===== src/rtl/mul_div_arbiter.sv =====
// Round-robin arbiter sharing one MUL/DIV execution unit among NUM_REQ requesters.
// Define MUL_DIV_ARB_STATS_EN to add per-requester 16-bit grant counters (stat_grant_cnt_bo).
module mul_div_arbiter #(
  parameter int NUM_REQ    = 4,
  parameter int REQ_W      = 80,
  parameter int RESP_W     = 40,
  parameter int RESP_DEPTH = 2
) (
  input  logic                       clk_i,
  input  logic                       rst_i,
  input  logic [NUM_REQ-1:0]         req_req_i,
  input  logic [NUM_REQ*REQ_W-1:0]   req_rdata_bi,
  output logic [NUM_REQ-1:0]         req_ack_o,
  output logic [NUM_REQ-1:0]         resp_req_o,
  output logic [RESP_W-1:0]          resp_wdata_bo,
  input  logic [NUM_REQ-1:0]         resp_ack_i,
  output logic                       exu_req_o,
  output logic [REQ_W-1:0]           exu_rdata_bo,
  input  logic                       exu_ack_i,
  input  logic                       exu_resp_req_i,
  input  logic [RESP_W-1:0]          exu_resp_rdata_bi,
  output logic                       exu_resp_ack_o,
  output logic                       err_o
`ifdef MUL_DIV_ARB_STATS_EN
  ,
  output logic [NUM_REQ*16-1:0]      stat_grant_cnt_bo
`endif
);

  localparam int IDX_W = $clog2(NUM_REQ);
  localparam int PTR_W = (RESP_DEPTH > 1) ? $clog2(RESP_DEPTH) : 1;
  localparam int CNT_W = $clog2(RESP_DEPTH + 1);

  logic [IDX_W-1:0]  rr_ptr;
  logic [IDX_W-1:0]  grant_idx;
  logic [CNT_W-1:0]  credits;
  logic              accept;
  int                scan;

  logic [IDX_W-1:0]  own_mem [RESP_DEPTH];
  logic [PTR_W-1:0]  own_wr, own_rd;
  logic [CNT_W-1:0]  own_cnt;
  logic              own_pop;

  logic [IDX_W-1:0]  resp_own_mem  [RESP_DEPTH];
  logic [RESP_W-1:0] resp_data_mem [RESP_DEPTH];
  logic [PTR_W-1:0]  resp_wr, resp_rd;
  logic [CNT_W-1:0]  resp_cnt;
  logic              resp_valid;
  logic [IDX_W-1:0]  head_owner;
  logic              resp_pop;

  function automatic logic [PTR_W-1:0] ptr_inc(input logic [PTR_W-1:0] p);
    return (p == PTR_W'(RESP_DEPTH - 1)) ? '0 : p + 1'b1;
  endfunction

  // Scan downwards so the lowest offset from rr_ptr wins.
  always_comb begin
    grant_idx = '0;
    scan      = 0;
    for (int k = NUM_REQ - 1; k >= 0; k--) begin
      scan = int'(rr_ptr) + k;
      if (scan >= NUM_REQ) scan = scan - NUM_REQ;
      if (req_req_i[scan[IDX_W-1:0]]) grant_idx = scan[IDX_W-1:0];
    end
  end

  assign exu_req_o      = !rst_i && (|req_req_i) && (credits < CNT_W'(RESP_DEPTH));
  assign accept         = exu_req_o && exu_ack_i;
  assign exu_rdata_bo   = req_rdata_bi[grant_idx*REQ_W +: REQ_W];
  assign exu_resp_ack_o = 1'b1;

  assign own_pop    = exu_resp_req_i && (own_cnt != '0);
  assign resp_valid = (resp_cnt != '0);
  assign head_owner = resp_own_mem[resp_rd];
  assign resp_pop   = resp_valid && resp_ack_i[head_owner];
  assign resp_wdata_bo = resp_data_mem[resp_rd];

  always_comb begin
    req_ack_o  = '0;
    resp_req_o = '0;
    if (accept)     req_ack_o[grant_idx]   = 1'b1;
    if (resp_valid) resp_req_o[head_owner] = 1'b1;
  end

  always_ff @(posedge clk_i or posedge rst_i) begin
    if (rst_i) begin
      rr_ptr  <= '0;
      credits <= '0;
      err_o   <= 1'b0;
    end else begin
      if (accept) rr_ptr <= (grant_idx == IDX_W'(NUM_REQ - 1)) ? '0 : grant_idx + 1'b1;
      credits <= credits + CNT_W'(accept) - CNT_W'(resp_pop);
      if (exu_resp_req_i && (own_cnt == '0)) err_o <= 1'b1;
    end
  end

  // Owner FIFO: which requester each in-flight EXU op belongs to, in issue order.
  always_ff @(posedge clk_i or posedge rst_i) begin
    if (rst_i) begin
      own_wr  <= '0;
      own_rd  <= '0;
      own_cnt <= '0;
      for (int i = 0; i < RESP_DEPTH; i++) own_mem[i] <= '0;
    end else begin
      if (accept) begin
        own_mem[own_wr] <= grant_idx;
        own_wr          <= ptr_inc(own_wr);
      end
      if (own_pop) own_rd <= ptr_inc(own_rd);
      own_cnt <= own_cnt + CNT_W'(accept) - CNT_W'(own_pop);
    end
  end

  // Response FIFO absorbs the un-backpressurable EXU pulse until the owner takes it.
  always_ff @(posedge clk_i or posedge rst_i) begin
    if (rst_i) begin
      resp_wr  <= '0;
      resp_rd  <= '0;
      resp_cnt <= '0;
      for (int i = 0; i < RESP_DEPTH; i++) begin
        resp_own_mem[i]  <= '0;
        resp_data_mem[i] <= '0;
      end
    end else begin
      if (own_pop) begin
        resp_own_mem[resp_wr]  <= own_mem[own_rd];
        resp_data_mem[resp_wr] <= exu_resp_rdata_bi;
        resp_wr                <= ptr_inc(resp_wr);
      end
      if (resp_pop) resp_rd <= ptr_inc(resp_rd);
      resp_cnt <= resp_cnt + CNT_W'(own_pop) - CNT_W'(resp_pop);
    end
  end

`ifdef MUL_DIV_ARB_STATS_EN
  logic [15:0] grant_cnt [NUM_REQ];

  always_ff @(posedge clk_i or posedge rst_i) begin
    if (rst_i) begin
      for (int i = 0; i < NUM_REQ; i++) grant_cnt[i] <= '0;
    end else if (accept) begin
      grant_cnt[grant_idx] <= grant_cnt[grant_idx] + 16'd1;
    end
  end

  for (genvar gi = 0; gi < NUM_REQ; gi++) begin : g_stat
    assign stat_grant_cnt_bo[gi*16 +: 16] = grant_cnt[gi];
  end
`endif

endmodule


===== config.mk =====
export PLATFORM = asap7
export DESIGN_NAME = mul_div_arbiter
export DESIGN_NICKNAME = d
export VERILOG_FILES = /design/src/rtl/mul_div_arbiter.sv
export SDC_FILE = /design/constraint.sdc
export NUM_CORES = 1
export LEC_CHECK = 0
export ABC_AREA = 1
export BUFFER_PORTS_ARGS = -buffer_cell BUFx2_ASAP7_75t_R
export CAP_MARGIN = 15
export CORE_AREA = 2.5 2.5 22.9 23.1
export CORNER = TC
export DETAILED_ROUTE_END_ITERATION = 10
export DIE_AREA = 0 0 25.4 25.6
export GPL_ROUTABILITY_DRIVEN = 1
export PLACE_DENSITY = 0.66
export SYNTH_ARGS = -nofsm -noshare
export SYNTH_HDL_FRONTEND = slang
export SYNTH_SLANG_ARGS = --single-unit

===== constraint.sdc =====
# times in ps, capacitances in fF
create_clock -name clk_i -period 1000 [get_ports clk_i]
set_clock_uncertainty 20 [all_clocks]
set_input_delay 100 -clock clk_i [delete_from_list [all_inputs] [get_ports clk_i]]
set_output_delay 100 -clock clk_i [all_outputs]
set_load 1 [all_outputs]

==> results of run 1 <==
synth_stat cells, drive strengths merged:
cell,n,area [sq um]
INV,354,15.51
BUF,119,10.24
XOR2,13,2.100
OAI21,170,19.83
OR2,2,0.1750
NAND2,112,10.61
NOR3,1,0.1604
AO21,93,8.136
AND2,44,3.849
AND3,7,0.6124
TIEHI,1,0.04374
OA21,3,0.3062
AOI21,372,43.39
NAND3,2,0.3208
DFFASRHQN,101,38.29
OA211,2,0.2333
NOR2,106,9.273
XNOR2,2,0.3208
state kept, by name (all words and copies together), names as in the netlist:
name and cells:
credits 2, err_o 1, own_cnt 2, own_mem 4, own_rd 1, own_wr 1, resp_cnt 2, resp_data_mem 80
resp_own_mem 4, resp_rd 1, resp_wr 1, rr_ptr 2
critical path: stages (launching register included):
cell,delay (ps)
DFFASRHQNx1,135
INVx3,42
NAND2x1,37
AOI21x1,20
NOR2x1,21
INVx1,15
AOI21x1,36
NAND2x2,67
BUFx6f,57
AOI21x1,41
OAI21x1,21
NAND2x1,22
BUFx2,25
routing by layer:
layer  up-vias  wire (microns)  global-route usage, %
M7           -               0                      0
M6           0               5                      0
M5           6             691                  6.811
M4         338            1196                  10.04
M3        1037            2031                  15.31
M2        7368            1692                  19.18
M1        5614               -                      -
path summary, 6_finish.rpt:
| check | start | to |
|---|---|---|
| min in group asynchronous | rst_i | resp_data_mem[20] |
| hold / removal | exu_resp_rdata_bi[21] | resp_data_mem[21] |
| setup reg to reg | rr_ptr[0] | own_mem[2] |
| setup / recovery | rr_ptr[0] | exu_rdata_bo[62] |
| max in group asynchronous | rst_i | resp_data_mem[44] |
| hold reg to reg | err_o | err_o |
kinds of logic after synthesis:
| kind of cell | Yosys count | share of synthesized area [%] |
|---|---|---|
| compound gates | 640 | 44.00 |
| buf+inv | 473 | 15.76 |
| simple gates | 274 | 15.30 |
| flops | 101 | 23.43 |
| xor+xnor | 15 | 1.481 |
| other cells | 1 | 0.02677 |
layout make-up:
class	instances	area [sq um]
clock buffers	12	1.268
clock inverters	4	0.6707
fillers	2346	209.3
inverters	354	15.56
multi-input cells	929	99.32
flip-flops and latches	101	38.29
well taps	150	4.374
tie cells	102	4.461
repair buffers	519	39.03
power by group through the flow:
stage               sequential (mW)  combinational (mW)  clock [mW]
floorplan                     0.250                1.10           0
global placement              0.258                1.38           0
detailed placement            0.259                1.38           0
CTS                           0.255                1.38      0.0708
global route                  0.259                1.46      0.0739
finish                        0.254                1.38      0.0689
through the flow:
| step | total power [mW] | std cells | area, sq um | setup WS (ps) |
|---|---|---|---|---|
| after detailed placement | 1.638 | 2154 | 200.6 | 281.0 |
| after global placement | 1.635 | 2154 | 200.6 | 286.0 |
| after CTS | 1.709 | 2170 | 202.5 | 196.9 |
| after global routing | 1.794 | 2171 | 203.0 | 158.7 |
| after floorplan | 1.349 | 1605 | 167.8 | 253.4 |
| final | 1.707 | 2171 | 203.0 | 173.3 |
==> impl_metrics.py, run 1 <==
metrics = {
    "outcome": {
        "outcome": "finished clean",
    },
    "sta": {
        "finalCriticalPeriod_ps": 826.7,
        "hold_slack_ps": 26.97,
        "slew_headroom_pct": 1.290,
        "setup_viol": 0,
        "maxSlewViolCount": 0,
        "fmax_ghz": 1.210,
        "finalSetupTns_ps": 0,
        "hold_viol": 0,
        "tightest_slew_ps": 315.9,
        "rsz0062_at_grt": "no",
        "layout_worst_path_cycle_share_pct": 82.67,
    },
    "clock_tree": {
        "cts.repair.resized": 0,
        "hold_buffers": 0,
        "h-tree-depth": 3,
        "cts_tree": "done",
        "clockRootBuffer": "BUFx4",
        "clock_latency_ps": 68,
        "clock_sinks": 101,
        "postCtsSetupRepairBufs": 0,
        "clkTransAtPathRegs_ps": 33,
        "cts_made_buffers": 9,
        "clock_path_buffers": 2,
    },
    "pwr": {
        "p_switching_uw": 912.1,
        "ir_drop_v": 0.004840,
        "combPwrFrac_pct": 81.1,
        "clock_power_share_pct": 4.0,
        "switching_share_pct": 53.43,
        "p_int_uw": 794.8,
        "power_per_cell_area_mw_per_mm2": 8411,
        "seqPwrFrac_pct": 14.9,
        "leakage_nw": 137.9,
    },
    "critical_path": {
        "worst_ep_required_time_ps": 880,
        "cp.arrival_ps": 707,
        "worstSetupPathType": "flop to output port",
        "worst_setup_path_start_kind": "flop",
        "cp-end-kind": "output port",
        "crit_fanout": 83,
        "rrSetupSlack_ps": 377,
        "r2r_cells": 11,
    },
    "placed_design": {
        "place_hpwl_mm": 4.593,
        "gp_congestion": 0.6269,
        "io_buffers": 501,
    },
    "yosys": {
        "yosysSeqAreaShare_pct": 23.43,
        "syn_inst": 1504,
        "yosysWarningCount": 1,
        "yosysUniqueCellTypes": 25,
        "synthesis.area_sq_um": 163.4,
        "syn-mean-instance-area_sq_um": 0.1086,
        "synth-seq-cells": 101,
    },
    "die": {
        "initial_core_util_pct": 39.64,
        "ios": 503,
        "die_h_microns": 25.60,
        "rows": 75,
        "design.die.area_sq_um": 650.2,
        "core_sq_um": 412.3,
        "die_w_microns": 25.40,
    },
    "final_layout": {
        "drive_gt1_share_pct": 30.53,
        "layout_common_cells": "BUFx2 (503), AOI21x1 (372), INVx1 (351), OAI21x1 (170), NOR2x1 (106)",
        "antennaDiodeCount": 0,
        "final_util_pct": 49.23,
        "area_delta_synth_final_pct": 24.22,
        "nets": 2388,
        "final_common_cell": "BUFx2",
    },
    "route": {
        "vias": 14360,
        "avgRoutedWirePerCell_microns": 2.587,
        "drcViolationCount": 0,
        "drtAntennaViolNets": 0,
        "drt_iter0_drc": 333,
        "vias_per_cell": 6.616,
        "drtPass1Iterations": 4,
        "postRouteWirelength_mm": 5.617,
    },
    "flow_run": {
        "maxCapViolCount": 0,
    },
    "grt": {
        "grt_pass1_wl_mm": 8.174,
        "grt_max_degree": 125,
        "gr-total-overflow": 0,
        "grt_pass1_vias": 13570,
        "grt_use_total_pct": 10.15,
    },
    "hold_path": {
        "hold_path_class": "primary input to flop",
        "holdPathStages": 2,
    },
}
Note: power is estimated with default switching activity, not from simulation.
==> inputs of run 2 (changes only) <==
--- a/config.mk
+++ b/config.mk
@@ -13,7 +13,7 @@
 export DETAILED_ROUTE_END_ITERATION = 10
 export DIE_AREA = 0 0 25.4 25.6
 export GPL_ROUTABILITY_DRIVEN = 1
-export PLACE_DENSITY = 0.66
+export PLACE_DENSITY = 0.69
 export SYNTH_ARGS = -nofsm -noshare
 export SYNTH_HDL_FRONTEND = slang
 export SYNTH_SLANG_ARGS = --single-unit
==> constraint.sdc (replaced) <==
# times in ps, capacitances in fF
create_clock -name clk_i -period 675 [get_ports clk_i]
set_clock_uncertainty 20 [all_clocks]
set_input_delay 67.5 -clock clk_i [delete_from_list [all_inputs] [get_ports clk_i]]
set_output_delay 67.5 -clock clk_i [all_outputs]
set_load 1 [all_outputs]
==> impl_metrics.py, run 2 (synthesis results as in run 1) <==
metrics = {
    "critical_path": {
        "worst_ep_required_time_ps": 588,
        "crit_fanout": 58,
        "crit_family": "buffers and inverters",
        "worstSetupPathType": "flop to output port",
        "cp_slowest_cell": "DFFASRHQNx1",
        "r2r_cells": 10,
        "cp-end-kind": "output port",
        "path_buf_inv": 5,
        "path_depth": 13,
        "cp.arrival_ps": 563,
        "worstPathCellList": "BUFx3, INVx3, NAND2x1, AOI21x1, NOR2x1, INVx1, AOI21x1, NAND2x2, BUFx6f, AOI21x1, OAI21x1, NAND2x1, BUFx2",
        "path_common_cell": "AOI21x1",
        "worst_setup_path_start_kind": "flop",
        "cp_slowest_stage_delay_ps": 59,
    },
    "die": {
        "design.die.area_sq_um": 650.2,
        "initial_core_util_pct": 39.64,
        "ios": 503,
        "core_sq_um": 412.3,
        "die_h_microns": 25.60,
        "rows": 75,
        "die_w_microns": 25.40,
    },
    "final_layout": {
        "stdcell_count": 2219,
        "top_register": "resp_data_mem",
        "layout_common_cells": "BUFx2 (543), AOI21x1 (372), INVx1 (351), OAI21x1 (170), NOR2x1 (106)",
        "final_common_cell": "BUFx2",
        "largest_register_ffs": 80,
        "n_fill_cell": 2324,
        "drive_gt1_share_pct": 32.14,
        "antennaDiodeCount": 0,
        "nets": 2436,
        "reg.largest.list": "resp_data_mem x80, own_mem x4, resp_own_mem x4",
        "multi_input_area_sq_um": 99.32,
        "area_delta_synth_final_pct": 26.55,
        "seq_area_sq_um": 38.29,
    },
    "sta": {
        "finalCriticalPeriod_ps": 651.0,
        "fin_ws_ps": 24.04,
        "finalSetupTns_ps": 0,
        "layout_worst_path_cycle_share_pct": 96.44,
        "fmax_ghz": 1.536,
        "slew_headroom_pct": 3.888,
        "tightest_slew_ps": 307.6,
        "hold_viol": 0,
        "rsz0062_at_grt": "no",
        "setup_viol": 0,
        "maxSlewViolCount": 0,
    },
    "placed_design": {
        "gp_congestion": 0.6167,
        "dpl.cell_count": 2161,
        "place_hpwl_mm": 4.715,
        "io_buffers": 501,
        "post-place-ws_ps": 124.6,
    },
    "route": {
        "drtPass1Iterations": 4,
        "avgRoutedWirePerCell_microns": 2.590,
        "drcViolationCount": 0,
        "drt_iter0_drc": 361,
        "drtAntennaViolNets": 0,
        "postRouteWirelength_mm": 5.748,
        "vias": 14720,
        "vias_per_cell": 6.635,
    },
    "pwr": {
        "leakage_nw": 141.3,
        "ir_drop_v": 0.004740,
        "power_per_cell_area_mw_per_mm2": 12310,
    },
    "grt": {
        "gr-total-overflow": 0,
        "grt_pass1_vias": 13830,
        "grt_pass1_wl_mm": 8.352,
        "grt_use_total_pct": 10.35,
        "grt_max_degree": 94,
    },
    "outcome": {
        "outcome": "finished clean",
    },
    "clock_tree": {
        "clock_sinks": 101,
        "clock_path_buffers": 2,
        "h-tree-depth": 3,
        "cts_tree": "done",
        "cts.repair.resized": 0,
        "clock_latency_ps": 67,
        "hold_buffers": 42,
        "cts_made_buffers": 9,
        "clkTransAtPathRegs_ps": 36,
        "clockRootBuffer": "BUFx4",
        "postCtsSetupRepairBufs": 0,
    },
    "flow_run": {
        "maxCapViolCount": 0,
    },
    "hold_path": {
        "holdPathStages": 3,
        "hold_path_class": "primary input to flop",
    },
}
## run 2: path summary, 6_finish.rpt
path                                            start           endpoint  slack (ps)
worst max register to register              rr_ptr[1]          rr_ptr[1]         241
max in group asynchronous                       rst_i  resp_data_mem[55]         460
min in group asynchronous                       rst_i   resp_data_mem[4]          13
worst min-delay path            exu_resp_rdata_bi[14]  resp_data_mem[54]          10
worst min register to register                  err_o              err_o          46
worst max-delay path                        rr_ptr[0]   exu_rdata_bo[62]          24
## run 2: power breakdown
part | total [mW] | switching, mW | internal [mW] | leakage, nW
clock network | 0.100 | 0.0683 | 0.0317 | 2.07
logic | 2.07 | 1.23 | 0.838 | 122
registers | 0.374 | 0.0719 | 0.302 | 17.4
total | 2.55 | 1.37 | 1.17 | 141
## run 2: layer usage
layer	wire length [microns]	track usage [%]
M7	0	0
M6	15	0.1954
M5	719	7.002
M4	1215	9.745
M3	2085	15.76
M2	1712	19.64
## run 2: worst min-delay path, cell delays in order
cell    delay [ps]
BUFx2           15
BUFx2           18
AO21x1          20
## run 2: final cells by class
class | count | area share (%)
tie | 102 | 2.158
multi-input combinational | 929 | 48.03
timing repair buffer | 567 | 20.53
sequential | 101 | 18.52
tap | 150 | 2.115
inverter | 354 | 7.524
clock inverter | 7 | 0.6840
clock buffer | 9 | 0.4442
## run 2: metrics by stage
step           hold slack (ps)  area (sq um)  util [%]  total power [mW]
6_report                 10.32         206.8     50.16             2.546
4_1_cts                  7.928         206.8     50.16             2.541
3_5_place_dp             48.67         201.4     48.85             2.434
3_3_place_gp             48.04         201.4     48.85             2.422
2_1_floorplan            47.80         167.8         -             1.997
5_1_grt                  7.243         206.8     50.16             2.663
